==> src/rtl/fb_pkg.sv <==
// ============================================================================
// Module      : fb_pkg
// Description : Shared types, sizes and address helper for the frame buffer.
// Revision    : 1.0  initial release
// ============================================================================
`default_nettype none

package fb_pkg;

    localparam int H_PIX     = 160;
    localparam int V_PIX     = 120;
    localparam int FB_DEPTH  = 19200;
    localparam int FB_ADDR_W = 15;
    localparam int PIX_W     = 12;

    typedef logic [11:0] pixel_t;
    typedef logic [14:0] fb_addr_t;

    typedef enum logic [0:0] {
        ST_IDLE  = 1'b0,
        ST_CLEAR = 1'b1
    } fb_state_t;

    localparam fb_addr_t FB_LAST_ADDR = fb_addr_t'(FB_DEPTH - 1);

    // y*160 + x built from shifts so no multiplier is needed.
    function automatic fb_addr_t fb_xy_to_addr(input logic [7:0] x, input logic [6:0] y);
        fb_addr_t y15;
        fb_addr_t x15;
        y15 = fb_addr_t'(y);
        x15 = fb_addr_t'(x);
        return (y15 << 7) + (y15 << 5) + x15;
    endfunction

endpackage

`default_nettype wire

==> src/rtl/fb_clear_engine.sv <==
// ============================================================================
// Module      : fb_clear_engine
// Description : Full-screen clear sequencer: address counter, latched fill
//               colour and busy/done flags.
// Revision    : 1.0  initial release
// ============================================================================
`default_nettype none

module fb_clear_engine
    import fb_pkg::*;
(
    input  logic             clk,
    input  logic             reset,
    input  logic             start_i,
    input  logic [PIX_W-1:0] color_i,
    input  logic             wr_i,
    output logic             busy_o,
    output logic             done_o,
    output logic [14:0]      addr_o,
    output logic [PIX_W-1:0] color_o,
    output logic             last_o
);

    fb_addr_t cnt_q,   cnt_d;
    pixel_t   color_q, color_d;
    logic     busy_q,  busy_d;
    logic     done_q,  done_d;

    assign last_o  = busy_q && wr_i && (cnt_q == FB_LAST_ADDR);
    assign busy_o  = busy_q;
    assign done_o  = done_q;
    assign addr_o  = cnt_q;
    assign color_o = color_q;

    always_comb begin
        cnt_d   = cnt_q;
        color_d = color_q;
        busy_d  = busy_q;
        done_d  = 1'b0;
        if (start_i && !busy_q) begin
            cnt_d   = '0;
            color_d = color_i;
            busy_d  = 1'b1;
        end else if (busy_q && wr_i) begin
            if (cnt_q == FB_LAST_ADDR) begin
                cnt_d  = '0;
                busy_d = 1'b0;
                done_d = 1'b1;
            end else begin
                cnt_d = cnt_q + 15'd1;
            end
        end
    end

    always_ff @(posedge clk) begin
        if (reset) begin
            cnt_q   <= '0;
            color_q <= '0;
            busy_q  <= 1'b0;
            done_q  <= 1'b0;
        end else begin
            cnt_q   <= cnt_d;
            color_q <= color_d;
            busy_q  <= busy_d;
            done_q  <= done_d;
        end
    end

endmodule

`default_nettype wire

==> src/rtl/fb_access_ctrl.sv <==
// ============================================================================
// Module      : fb_access_ctrl
// Description : Single-port frame buffer arbiter: display read > clear write
//               > draw write. Clear engine built only when FB_CLEAR_EN is set.
// Revision    : 1.0  initial release
// ============================================================================
`default_nettype none

module fb_access_ctrl #(
    parameter int H_PIX = 160,
    parameter int V_PIX = 120,
    parameter int PIX_W = 12
) (
    input  logic             clk,
    input  logic             reset,
    input  logic             disp_req,
    input  logic [14:0]      disp_addr,
    output logic             disp_valid,
    output logic [PIX_W-1:0] disp_data,
    input  logic             draw_req,
    input  logic [7:0]       draw_x,
    input  logic [6:0]       draw_y,
    input  logic [PIX_W-1:0] draw_color,
    output logic             draw_ack,
    input  logic             clr_start,
    input  logic [PIX_W-1:0] clr_color,
    output logic             clr_busy,
    output logic             clr_done,
    output logic             ram_we,
    output logic [14:0]      ram_a,
    output logic [PIX_W-1:0] ram_wd,
    input  logic [PIX_W-1:0] ram_rd
);

    import fb_pkg::*;

    localparam logic [7:0] X_LIM = 8'(H_PIX);
    localparam logic [6:0] Y_LIM = 7'(V_PIX);

    fb_state_t        state_q, state_d;
    logic             ram_we_q, ram_we_d;
    logic [14:0]      ram_a_q,  ram_a_d;
    logic [PIX_W-1:0] ram_wd_q, ram_wd_d;
    logic             rd_p1_q;
    logic             disp_valid_q;

    logic             w_clr_req;
    logic             w_clr_go;
    logic             w_clr_wr;
    logic             w_clr_last;
    logic [14:0]      w_clr_addr;
    logic [PIX_W-1:0] w_clr_color;
    logic             w_clr_busy;
    logic             w_clr_done;

    logic [14:0]      w_draw_addr;
    logic             w_draw_in;

    assign w_draw_addr = fb_xy_to_addr(draw_x, draw_y);
    assign w_draw_in   = (draw_x < X_LIM) && (draw_y < Y_LIM);

`ifdef FB_CLEAR_EN
    assign w_clr_req = clr_start;

    fb_clear_engine u_clear (
        .clk     (clk),
        .reset   (reset),
        .start_i (w_clr_go),
        .color_i (clr_color),
        .wr_i    (w_clr_wr),
        .busy_o  (w_clr_busy),
        .done_o  (w_clr_done),
        .addr_o  (w_clr_addr),
        .color_o (w_clr_color),
        .last_o  (w_clr_last)
    );
`else
    logic unused_clr;

    assign w_clr_req   = 1'b0;
    assign w_clr_busy  = 1'b0;
    assign w_clr_done  = 1'b0;
    assign w_clr_addr  = '0;
    assign w_clr_color = '0;
    assign w_clr_last  = 1'b0;
    assign unused_clr  = ^{clr_start, clr_color, w_clr_go, w_clr_wr};
`endif

    always_comb begin
        state_d  = state_q;
        ram_we_d = 1'b0;
        ram_a_d  = ram_a_q;
        ram_wd_d = ram_wd_q;
        draw_ack = 1'b0;
        w_clr_go = 1'b0;
        w_clr_wr = 1'b0;
        if (disp_req) begin
            ram_a_d = disp_addr;
        end else begin
            case (state_q)
                ST_IDLE: begin
                    if (w_clr_req) begin
                        w_clr_go = 1'b1;
                        state_d  = ST_CLEAR;
                    end else if (draw_req) begin
                        // Out-of-range pixels are acknowledged but never written.
                        draw_ack = 1'b1;
                        if (w_draw_in) begin
                            ram_we_d = 1'b1;
                            ram_a_d  = w_draw_addr;
                            ram_wd_d = draw_color;
                        end
                    end
                end
                ST_CLEAR: begin
                    w_clr_wr = 1'b1;
                    ram_we_d = 1'b1;
                    ram_a_d  = w_clr_addr;
                    ram_wd_d = w_clr_color;
                    if (w_clr_last) begin
                        state_d = ST_IDLE;
                    end
                end
                default: state_d = ST_IDLE;
            endcase
        end
    end

    always_ff @(posedge clk) begin
        if (reset) begin
            state_q      <= ST_IDLE;
            ram_we_q     <= 1'b0;
            ram_a_q      <= '0;
            ram_wd_q     <= '0;
            rd_p1_q      <= 1'b0;
            disp_valid_q <= 1'b0;
        end else begin
            state_q      <= state_d;
            ram_we_q     <= ram_we_d;
            ram_a_q      <= ram_a_d;
            ram_wd_q     <= ram_wd_d;
            rd_p1_q      <= disp_req;
            disp_valid_q <= rd_p1_q;
        end
    end

    assign ram_we     = ram_we_q;
    assign ram_a      = ram_a_q;
    assign ram_wd     = ram_wd_q;
    assign disp_valid = disp_valid_q;
    // RAM output is already registered, so read data is forwarded directly.
    assign disp_data  = disp_valid_q ? ram_rd : '0;
    assign clr_busy   = w_clr_busy;
    assign clr_done   = w_clr_done;

endmodule

`default_nettype wire
==> config.mk <==
export PLATFORM = asap7
export DESIGN_NAME = fb_access_ctrl
export DESIGN_NICKNAME = d
export VERILOG_FILES = /design/src/rtl/fb_pkg.sv /design/src/rtl/fb_clear_engine.sv /design/src/rtl/fb_access_ctrl.sv
export SDC_FILE = /design/constraint.sdc
export NUM_CORES = 1
export LEC_CHECK = 0
export ABC_AREA = 1
export BUFFER_PORTS_ARGS = -buffer_cell BUFx2_ASAP7_75t_R
export CAP_MARGIN = 0
export CORE_MARGIN = 1.2
export CORE_UTILIZATION = 51
export CORNER = TC
export DETAILED_ROUTE_END_ITERATION = 8
export PLACE_DENSITY = 0.87
export SLEW_MARGIN = 20
export SYNTH_ARGS = -nofsm -noshare
export SYNTH_HDL_FRONTEND = slang
export SYNTH_HIERARCHICAL = 1
export SYNTH_MINIMUM_KEEP_SIZE = 0
export SYNTH_SLANG_ARGS = --single-unit
==> constraint.sdc <==
# times in ps, capacitances in fF
create_clock -name clk -period 620 [get_ports clk]
set_input_delay 155 -clock clk [delete_from_list [all_inputs] [get_ports clk]]
set_output_delay 155 -clock clk [all_outputs]
set_load 2 [all_outputs]
==> results of run 1 <==
## Yosys cell counts
| library cell | n | share of area |
|---|---|---|
| AO21x1 | 9 | 0.027 |
| INVx1 | 45 | 0.067 |
| OAI21x1 | 15 | 0.059 |
| BUFx3 | 2 | 0.0059 |
| AOI21x1 | 16 | 0.063 |
| NOR2x1 | 14 | 0.042 |
| XNOR2x2 | 1 | 0.0054 |
| OR2x2 | 2 | 0.0059 |
| FAx1 | 3 | 0.021 |
| AND2x4 | 2 | 0.0099 |
| NAND3x1 | 2 | 0.011 |
| TIELOx1 | 1 | 0.0015 |
| AND2x2 | 24 | 0.071 |
| XOR2x1 | 1 | 0.0059 |
| BUFx6f | 4 | 0.020 |
| NAND2x1 | 17 | 0.051 |
| DFFHQNx1 | 30 | 0.30 |
| INVx2 | 2 | 0.0040 |
| BUFx2 | 7 | 0.017 |
| OA21x2 | 31 | 0.11 |
| XOR2x2 | 12 | 0.065 |
| AND3x1 | 1 | 0.0030 |
| AOI22x1 | 7 | 0.035 |
| NOR2x2 | 1 | 0.0050 |
## worst max-delay path by stage
stage / start / to / cells past startpoint
2_1_floorplan: draw_y[4] / ram_a[13]$_SDFFE_PP0P_ / 8
3_3_place_gp: draw_y[4] / ram_a[13]$_SDFFE_PP0P_ / 8
3_5_place_dp: draw_y[4] / ram_a[13]$_SDFFE_PP0P_ / 8
4_1_cts: draw_y[4] / ram_a[13]$_SDFFE_PP0P_ / 8
5_1_grt: draw_y[4] / ram_a[13]$_SDFFE_PP0P_ / 8
6_report: draw_y[4] / ram_a[13]$_SDFFE_PP0P_ / 8
## power by group through the flow
| stage | logic, uW | clock network, uW | registers [uW] |
|---|---|---|---|
| after floorplan | 41.7 | 0 | 66.3 |
| after global placement | 54.1 | 0 | 66.5 |
| after detailed placement | 54.9 | 0 | 66.6 |
| after CTS | 55.0 | 54.7 | 64.2 |
| after global routing | 57.5 | 56.8 | 64.4 |
| final | 54.6 | 54.3 | 64.1 |
## cells by family (layout without fill, tap and decap cells)
logic type,count (synthesis),after routing,synth area share
AO/OA/AOI/OAI,78,78,0.292
AND/OR/NAND/NOR,63,63,0.198
buffers and inverters,60,154,0.114
flip-flops,30,30,0.297
XOR/XNOR,14,14,0.0768
adder cells (fa/ha/maj),3,3,0.0208
other,1,2,0.00149
## worst reg2reg max path, stage delays in order (launching register included)
cell and delay [ps]:
DFFHQNx1 55, INVx1 16, OA21x2 23, OA21x2 21
## cells in the final DEF, fill, tap and decap left out, types with 12 or more instances in the layout
cell type	synthesis	routed
BUFx2	7	104
AND2x2	24	24
NAND2x1	17	17
XOR2x2	12	12
INVx1	45	45
OA21x2	31	31
NOR2x1	14	14
DFFHQNx1	30	30
AOI21x1	16	16
OAI21x1	15	15
## layer usage
metal / track usage / vias up / routed length [um]
M1: - / 952 / -
M2: 0.154 / 1127 / 211
M3: 0.148 / 141 / 275
M4: 0.0310 / 63 / 63
M5: 0.0479 / 0 / 62
M6: 0 / 0 / 0
M7: 0 / - / 0
## layout make-up
type,count,area share
tie,2,0.00229
multi-input combinational,158,0.454
sequential,30,0.229
tap,54,0.0413
clock buffer,8,0.0294
timing repair buffer,99,0.189
inverter,47,0.0547
## state kept, by name, summed over array words and instances (netlist names)
name        flops
ram_we          1
disp_valid      1
ram_a          15
ram_wd         12
rd_p1_q         1
## through the flow
stage               utilization  worst slack [ps]  std cells  instance area, sq um
global placement          0.676               156        390                  37.0
global route              0.697               199        398                  38.1
floorplan                     -               196        250                  29.5
CTS                       0.697               208        398                  38.1
finish                    0.697               209        398                  38.1
detailed placement        0.676               149        390                  37.0
==> results.sh, run 1 <==
export IMPL_first_pass_iters=2
export IMPL_slew_headroom=0.563
export IMPL_h_tree_depth=2
export IMPL_wl_per_cell_um=1.54
export IMPL_min_period_ps=411
export IMPL_cp_arrival_ps=446
export IMPL_finalSetupViolations=0
export IMPL_cts_tree="built"
export IMPL_grt_overflow_total=0
export IMPL_clk_latency_ps=49
export IMPL_cts_buffer_depth=2
export IMPL_min_delay_start="rd_p1_q$_SDFF_PP0_"
export IMPL_fin_skew_ps=0.0447
export IMPL_worstHoldPathCells=1
export IMPL_max_freq_ghz=2.43
export IMPL_switching_power_uw=50.7
export IMPL_final_antenna_net_count=0
export IMPL_slowest_stage="FAx1"
export IMPL_multi_input_area_sq_um=17.3
export IMPL_drv_slew=0
export IMPL_clockPowerShare=0.314
export IMPL_grt_max_degree=22
export IMPL_yosys_warnings=32
export IMPL_fillers=315
export IMPL_cts_setup_buffers=0
export IMPL_hold_viol=0
export IMPL_drive_gt1_frac=0.529
export IMPL_dp_hpwl_um=536
export IMPL_r2r_start="ram_wd[5]$_SDFFE_PP0P_"
export IMPL_cts_resized=0
export IMPL_ir_worst_vdd_uv=1730
export IMPL_end_kind="register"
export IMPL_cts_clk_slew_worst_paths_ps=28
export IMPL_seqCellArea_sq_um=8.75
export IMPL_track_usage=0.0776
export IMPL_worstReg2RegEnd="ram_wd[5]$_SDFFE_PP0P_"
export IMPL_path_cells="BUFx2, AND2x2, FAx1, OAI21x1, AOI21x1, OAI21x1, XOR2x2, AOI21x1"
export IMPL_crit_fanout=8
export IMPL_pwr_share_seq=0.371
export IMPL_tightest_slew_ps=140
export IMPL_io_buffers=99
export IMPL_start_util=0.538
export IMPL_power_internal_uw=122
export IMPL_start_kind="input pin"
export IMPL_seq_area_frac_synth=0.297
export IMPL_grt_first_pass_wirelength_um=996
export IMPL_synth_area_sq_um=29.4
export IMPL_fin_nets=417
export IMPL_rows=27
export IMPL_total_power_uw=173
export IMPL_area_growth_pct=29.5
export IMPL_hold_path_class="register to register"
export IMPL_drt_wl_total_um=613
export IMPL_hold_end="disp_valid$_SDFF_PP0_"
export IMPL_cts_sinks=30
export IMPL_cts_buffers=5
export IMPL_synth_distinct_cells=24
export IMPL_status="completed"
export IMPL_netlist_instances=249
export IMPL_critPathBufInv=1
export IMPL_drc=0
export IMPL_vias=2283
export IMPL_first_iter_violations=27
export IMPL_vias_per_cell=5.74
export IMPL_grt_pass1_vias=2270
export IMPL_pin_count=115
export IMPL_gp_congestion=0.536
export IMPL_syn_avg_cell_area_sq_um=0.118
export IMPL_coreArea_sq_um=54.7
export IMPL_cpPeakStageDelay_ps=110
export IMPL_rsz0062_at_grt="no"
export IMPL_reg2reg_slack_ps=497
export IMPL_max_cap_violations=0
export IMPL_p_sw_frac=0.293
export IMPL_worst_path_dominant_cell_family="adder cells"
export IMPL_powerDensity_nw_per_um2=4540
export IMPL_ys_ff_latch=30
export IMPL_dieArea_sq_um=99.9
export IMPL_fin_tns_setup_ps=0
export IMPL_die_h_um=10.0
export IMPL_whs_ps=49.0
export IMPL_r2r_cells=3
export IMPL_required_ps=655
export IMPL_worstSetupPathType="input pin to register"
export IMPL_finalCritPeriodShare=0.663
export IMPL_die_w_um=10.0
export IMPL_postCtsHoldBufs=0
export IMPL_p_comb_frac=0.315
export IMPL_num_antenna_cells=0
export IMPL_clock_tree_root_cell="BUFx2"
export IMPL_leakage_uw=0.0333
(Power assumes the default switching activity.)
==> inputs of run 2 (changes only) <==
--- a/config.mk
+++ b/config.mk
@@ -5,14 +5,14 @@
 export SDC_FILE = /design/constraint.sdc
 export NUM_CORES = 1
 export LEC_CHECK = 0
-export ABC_AREA = 1
+export ABC_AREA = 0
 export BUFFER_PORTS_ARGS = -buffer_cell BUFx2_ASAP7_75t_R
 export CAP_MARGIN = 0
 export CORE_MARGIN = 1.2
-export CORE_UTILIZATION = 51
+export CORE_UTILIZATION = 43
 export CORNER = TC
 export DETAILED_ROUTE_END_ITERATION = 8
-export PLACE_DENSITY = 0.87
+export PLACE_DENSITY = 0.79
 export SLEW_MARGIN = 20
 export SYNTH_ARGS = -nofsm -noshare
 export SYNTH_HDL_FRONTEND = slang
==> constraint.sdc (replaced) <==
# times in ps, capacitances in fF
create_clock -name clk -period 340 [get_ports clk]
set_input_delay 85 -clock clk [delete_from_list [all_inputs] [get_ports clk]]
set_output_delay 85 -clock clk [all_outputs]
set_load 2 [all_outputs]
==> run 2 against run 1 <==
  * Clock power up 23%
  * Sequential share of layout area shrank 0.83 points
  * Non-clock buffer count is 26 higher
  * Sequential power up 81%
  * Clock-buffer cell count unchanged
  * Utilization is 7.3 points lower
  * Sequential cell count unchanged
  * Design area increased by 3.7%
  * Combinational power grew 92%
  * Critical path type unchanged
  * Largest power group unchanged
  * Highest routed layer unchanged
==> results.sh, run 2 <==
export IMPL_max_cap_violations=0
export IMPL_final_antenna_net_count=0
export IMPL_dp_hpwl_um=571
export IMPL_async_reset_ff_frac=0
export IMPL_finalSetupViolations=0
export IMPL_seq_area_frac_synth=0.304
export IMPL_synth_largest_area_cell="DFFHQNx1"
export IMPL_rsz0062_at_grt="no"
export IMPL_leakage_uw=0.0349
export IMPL_power_internal_uw=202
export IMPL_netlist_instances=251
export IMPL_vias=2564
export IMPL_drive_gt1_frac=0.580
export IMPL_cp_arrival_ps=380
export IMPL_fin_skew_ps=0.0258
export IMPL_yosys_area_share_xor_xnor=0.0790
export IMPL_finalCritPeriodShare=0.980
export IMPL_num_antenna_cells=0
export IMPL_pwr_share_seq=0.402
export IMPL_powerDensity_nw_per_um2=7260
export IMPL_placed_area_sq_um=38.8
export IMPL_clock_tree_root_cell="BUFx2"
export IMPL_cts_resized=0
export IMPL_p_comb_frac=0.365
export IMPL_total_power_uw=287
export IMPL_final_area_sq_um=39.6
export IMPL_grt_max_degree=31
export IMPL_whs_ps=48.8
export IMPL_wl_per_cell_um=1.60
export IMPL_first_iter_violations=70
export IMPL_m2_length_um=264
export IMPL_ir_worst_vdd_uv=1640
export IMPL_synth_distinct_cells=30
export IMPL_die_w_um=10.6
export IMPL_yosys_warnings=32
export IMPL_cts_buffer_depth=2
export IMPL_yosysMostFrequentCell="INVx1"
export IMPL_grt_overflow_total=0
export IMPL_gp_congestion=0.535
export IMPL_min_period_ps=333
export IMPL_dieArea_sq_um=112
export IMPL_cts_tree="built"
export IMPL_crit_fanout=3
export IMPL_final_cell_mix="104 x BUFx2, 41 x INVx1, 30 x DFFHQNx1, 28 x AND2x2, 26 x BUFx3"
export IMPL_ys_flop_type="DFFHQNx1"
export IMPL_p_sw_frac=0.295
export IMPL_cts_setup_buffers=0
export IMPL_yosys_area_share_adder=0.0258
export IMPL_first_pass_iters=3
export IMPL_synth_compound_area_frac=0.232
export IMPL_ys_ff_latch=30
export IMPL_vias_per_cell=6.03
export IMPL_synth_area_sq_um=28.8
export IMPL_area_growth_pct=37.4
export IMPL_cts_clk_slew_worst_paths_ps=29
export IMPL_multi_input_area_sq_um=16.7
export IMPL_syn_avg_cell_area_sq_um=0.115
export IMPL_start_kind="input pin"
export IMPL_drv_slew=0
export IMPL_synthTopCellsByArea="DFFHQNx1 30%, OA211x2 9.3%, AND2x2 8.8%"
export IMPL_fin_tns_setup_ps=0
export IMPL_coreArea_sq_um=63.4
export IMPL_start_util=0.454
export IMPL_worstSetupPathType="input pin to register"
export IMPL_postCtsHoldBufs=0
export IMPL_switching_power_uw=84.8
export IMPL_slew_headroom=0.763
export IMPL_grt_first_pass_wirelength_um=1090
export IMPL_hold_viol=0
export IMPL_status="completed"
export IMPL_yosys_area_top_type_share=0.304
export IMPL_end_kind="register"
export IMPL_final_common_cell="BUFx2"
export IMPL_rows=29
export IMPL_synthSimpleGateAreaFrac=0.239
export IMPL_required_ps=387
export IMPL_largest_reg_flops=15
export IMPL_pin_count=115
export IMPL_drt_wl_total_um=680
export IMPL_cts_buffers=5
export IMPL_h_tree_depth=2
export IMPL_reg2reg_slack_ps=182
export IMPL_fin_nets=440
export IMPL_seqCellArea_sq_um=8.75
export IMPL_cts_sinks=30
export IMPL_max_freq_ghz=3.00
export IMPL_hold_path_class="input pin to register"
export IMPL_tightest_slew_ps=75.7
export IMPL_clockPowerShare=0.233
export IMPL_drc=0
export IMPL_fillers=383
export IMPL_clk_latency_ps=50
export IMPL_io_buffers=99
export IMPL_grt_pass1_vias=2534
export IMPL_synth_comb_area_leader="simple AND/OR/NAND/NOR gates"
export IMPL_wl_m4_um=82
export IMPL_die_h_um=10.6
export IMPL_wl_m3_um=287
export IMPL_synthTopCellsByCount="44 x INVx1, 30 x DFFHQNx1, 29 x AND2x2"
export IMPL_track_usage=0.0751
[run 2: changes by cell type in the layout (fill, tap and decap cells not counted), moves of 12 or more]
cell,delta
AOI21x1,-15
OAI21x1,-14
AO21x1,+12
BUFx3,+26
OA21x2,-28
OA211x2,+23
OR3x1,+15
[run 2: cell type report]
cell class | count | share of cell area
clock buffer | 8 | 0.0181
timing repair buffer | 125 | 0.240
multi-input combinational | 157 | 0.421
tap | 58 | 0.0428
sequential | 30 | 0.221
inverter | 45 | 0.0546
tie | 2 | 0.00221
[run 2: kinds of logic (layout without fill, tap and decap cells)]
kind of cell	after synthesis	count (layout)
xor gates and xnor gates	14	14
adders and majority gates	4	4
and+or+nand+nor	78	78
AOI/OAI and AO/OA	61	61
DFF	30	30
other	1	2
buffers and inverters	63	178
[run 2: path summary, 6_finish.rpt]
kind / end / depth (start not counted) / startpoint
max reg2reg: ram_a[11]$_SDFFE_PP0P_ / 5 / ram_a[11]$_SDFFE_PP0P_
min: ram_a[7]$_SDFFE_PP0P_ / 2 / reset
max: ram_a[12]$_SDFFE_PP0P_ / 11 / draw_y[2]
min reg2reg: disp_valid$_SDFF_PP0_ / 1 / rd_p1_q$_SDFF_PP0_
[run 2: power by group through the flow]
stage | clock network [uW] | logic, uW | registers, uW
after global placement | 0 | 104 | 120
final | 66.8 | 105 | 116
after detailed placement | 0 | 105 | 120
after global routing | 70.5 | 110 | 116
after floorplan | 0 | 70.4 | 120
after CTS | 67.2 | 106 | 116
[run 2: metal layers]
metal / GRT usage / part of all wire / up-vias
M6: 0 / 0 / 0
M4: 0.0320 / 0.12 / 44
M1: - / - / 1049
M5: 0.0377 / 0.066 / 0
M7: 0 / 0 / -
M2: 0.158 / 0.39 / 1291
M3: 0.140 / 0.42 / 180
[run 2: critical path: stages]
cell and delay (ps):
BUFx2 24, INVx8 9, FAx1 44, BUFx3 26
FAx1 26, INVx1 16, OA211x2 37, AO221x1 34
AO22x2 30, XNOR2x1 19, AO32x1 30
[run 2: stage by stage]
step	setup WS [ps]	cells	util
2_1_floorplan	-51.3	252	-
3_3_place_gp	-46.0	417	0.612
3_5_place_dp	-50.2	417	0.612
4_1_cts	4.02	425	0.624
5_1_grt	0.0245	425	0.624
6_report	6.66	425	0.624
==> inputs of run 3 (changes only) <==
--- a/config.mk
+++ b/config.mk
@@ -6,8 +6,9 @@
 export NUM_CORES = 1
 export LEC_CHECK = 0
 export ABC_AREA = 0
-export BUFFER_PORTS_ARGS = -buffer_cell BUFx2_ASAP7_75t_R
+export BUFFER_PORTS_ARGS = -buffer_cell BUFx4_ASAP7_75t_R
 export CAP_MARGIN = 0
+export CORE_ASPECT_RATIO = 1.75
 export CORE_MARGIN = 1.2
 export CORE_UTILIZATION = 43
 export CORNER = TC
==> run 3 against run 2 <==
  * The run now ends with negative setup slack unresolved
  * Non-clock buffer count did not move
  * Utilization rose by 4.9 points
  * Combinational power rose by 12%
  * Register-to-register slack got worse by 4 ps
  * Largest power group is now combinational cells
  * Die area rose by 1.4%
  * Fmax fell by 2.3%
  * Sequential power barely moved
  * Worst setup slack got worse by 7.9 ps
  * Hold slack got worse by 2.3 ps
  * Sequential cell count did not move
  * Clock power fell by 22%
  * Power fell by 0.27%
==> results.sh, run 3 (synthesized netlist as in run 2, its figures left out) <==
export IMPL_hold_path_class="register to register"
export IMPL_violations="negative setup slack"
export IMPL_worstSetupPathType="input pin to register"
export IMPL_leakage_uw=0.0415
export IMPL_placed_area_sq_um=42.3
export IMPL_final_common_cell="BUFx4"
export IMPL_final_antenna_net_count=0
export IMPL_cpPeakStageDelay_ps=54
export IMPL_worstHoldPathCells=1
export IMPL_die_w_um=8.59
export IMPL_pin_count=115
export IMPL_largest_reg_flops=15
export IMPL_drt_wl_total_um=718
export IMPL_grt_max_degree=21
export IMPL_grt_first_pass_wirelength_um=1150
export IMPL_coreArea_sq_um=64.3
export IMPL_rows=39
export IMPL_clock_tree_root_cell="BUFx2"
export IMPL_num_antenna_cells=0
export IMPL_fin_ws_ps=-1.28
export IMPL_first_pass_iters=2
export IMPL_gp_congestion=0.535
export IMPL_vias_per_cell=5.77
export IMPL_hold_viol=0
export IMPL_final_cell_mix="96 x BUFx4, 41 x INVx1, 30 x DFFHQNx1, 28 x AND2x2, 25 x BUFx3"
export IMPL_cts_clk_slew_worst_paths_ps=26
export IMPL_first_iter_violations=24
export IMPL_worst_path_dominant_cell_family="compound AO/OA/AOI/OAI gates"
export IMPL_tightest_slew_ps=68.2
export IMPL_fin_nets=440
export IMPL_max_cap_violations=0
export IMPL_io_buffers=99
export IMPL_die_h_um=13.2
export IMPL_grt_pass1_vias=2473
export IMPL_rsz0062_at_grt="yes"
export IMPL_final_area_sq_um=43.2
export IMPL_start_kind="input pin"
export IMPL_clk_latency_ps=48
export IMPL_critPathBufInv=4
export IMPL_vias=2555
export IMPL_fin_skew_ps=3.15
export IMPL_slowest_stage="FAx1"
export IMPL_cts_tree="built"
export IMPL_ir_worst_vdd_uv=1820
export IMPL_finalCritPeriodShare=1.00
export IMPL_cts_buffers=5
export IMPL_slew_headroom=0.787
export IMPL_dp_hpwl_um=619
export IMPL_crit_fanout=2
export IMPL_required_ps=384
export IMPL_postCtsHoldBufs=0
export IMPL_cp_depth=11
export IMPL_wl_per_cell_um=1.62
export IMPL_powerDensity_nw_per_um2=6620
export IMPL_path_cells="BUFx6f, INVx4, FAx1, BUFx3, FAx1, INVx1, OA211x2, AO221x1, AO22x2, XNOR2x1, AO32x1"
export IMPL_h_tree_depth=2
export IMPL_end_kind="register"
export IMPL_drc=0
export IMPL_track_usage=0.0780
export IMPL_cpMostUsedCell="FAx1"
export IMPL_drv_slew=0
export IMPL_area_growth_pct=50.2
export IMPL_start_util=0.448
export IMPL_drive_gt1_frac=0.578
export IMPL_min_period_ps=341
export IMPL_cp_arrival_ps=386
export IMPL_r2r_cells=5
export IMPL_cts_sinks=30
export IMPL_cts_buffer_depth=2
export IMPL_status="complete, but fails checks"
export IMPL_max_freq_ghz=2.93
export IMPL_fin_tns_setup_ps=-1.28
export IMPL_finalSetupViolations=1
export IMPL_grt_overflow_total=0
export IMPL_dieArea_sq_um=114
## run 3: area by class of cell
cell class,instances,area [sq um]
fill,366,21.0
tap,78,2.27
inverter,45,2.19
sequential,30,8.75
multi-input combinational,157,16.7
clock buffer,6,0.481
timing repair buffer,125,12.8
tie,2,0.0875
## run 3: timing repair
item,CTS,global route
setup buffers,1,0
resized for setup,3,7
setup endpoints to repair,2,1
pin swaps,5,5
## run 3: per-layer routing
metal  up-vias  track usage  wire length [um]
M7           -            0                 0
M6           2            0                 0
M5           2       0.0479                60
M4          51       0.0250                56
M3         145        0.167               373
M2        1310        0.140               228
M1        1045            -                 -
## run 3: worst reg2reg max path, delay by kind of cell, from the launching register on
kind | cells | stage delay, ps
DFF | 1 | 54
AOI/OAI and AO/OA | 2 | 51
and+or+nand+nor | 2 | 44
buffers and inverters | 1 | 12
## run 3: where the power goes
part / internal [uW] / switching (uW)
clock network: 20.4 / 32.0
logic: 71.4 / 46.9
registers: 113 / 2.46
total: 205 / 81.3
## run 3: path summary, 6_finish.rpt
kind / end / slack (ps) / startpoint
worst max-delay path: ram_a[12]$_SDFFE_PP0P_ / -1 / draw_y[0]
worst min-delay path: disp_valid$_SDFF_PP0_ / 46 / rd_p1_q$_SDFF_PP0_
worst max register to register: ram_a[11]$_SDFFE_PP0P_ / 178 / ram_a[11]$_SDFFE_PP0P_
worst min register to register: disp_valid$_SDFF_PP0_ / 46 / rd_p1_q$_SDFF_PP0_
## run 3: stage by stage
| stage | cells | power, uW | setup WS [ps] | utilization | hold slack (ps) |
|---|---|---|---|---|---|
| after floorplan | 252 | 190 | -51.3 | - | 47.7 |
| after global placement | 436 | 235 | -81.4 | 0.658 | 48.6 |
| after detailed placement | 436 | 237 | -85.4 | 0.658 | 49.4 |
| after CTS | 443 | 287 | 2.35 | 0.668 | 46.6 |
| after global routing | 443 | 297 | -5.29 | 0.673 | 47.9 |
| final | 443 | 286 | -1.28 | 0.673 | 46.4 |
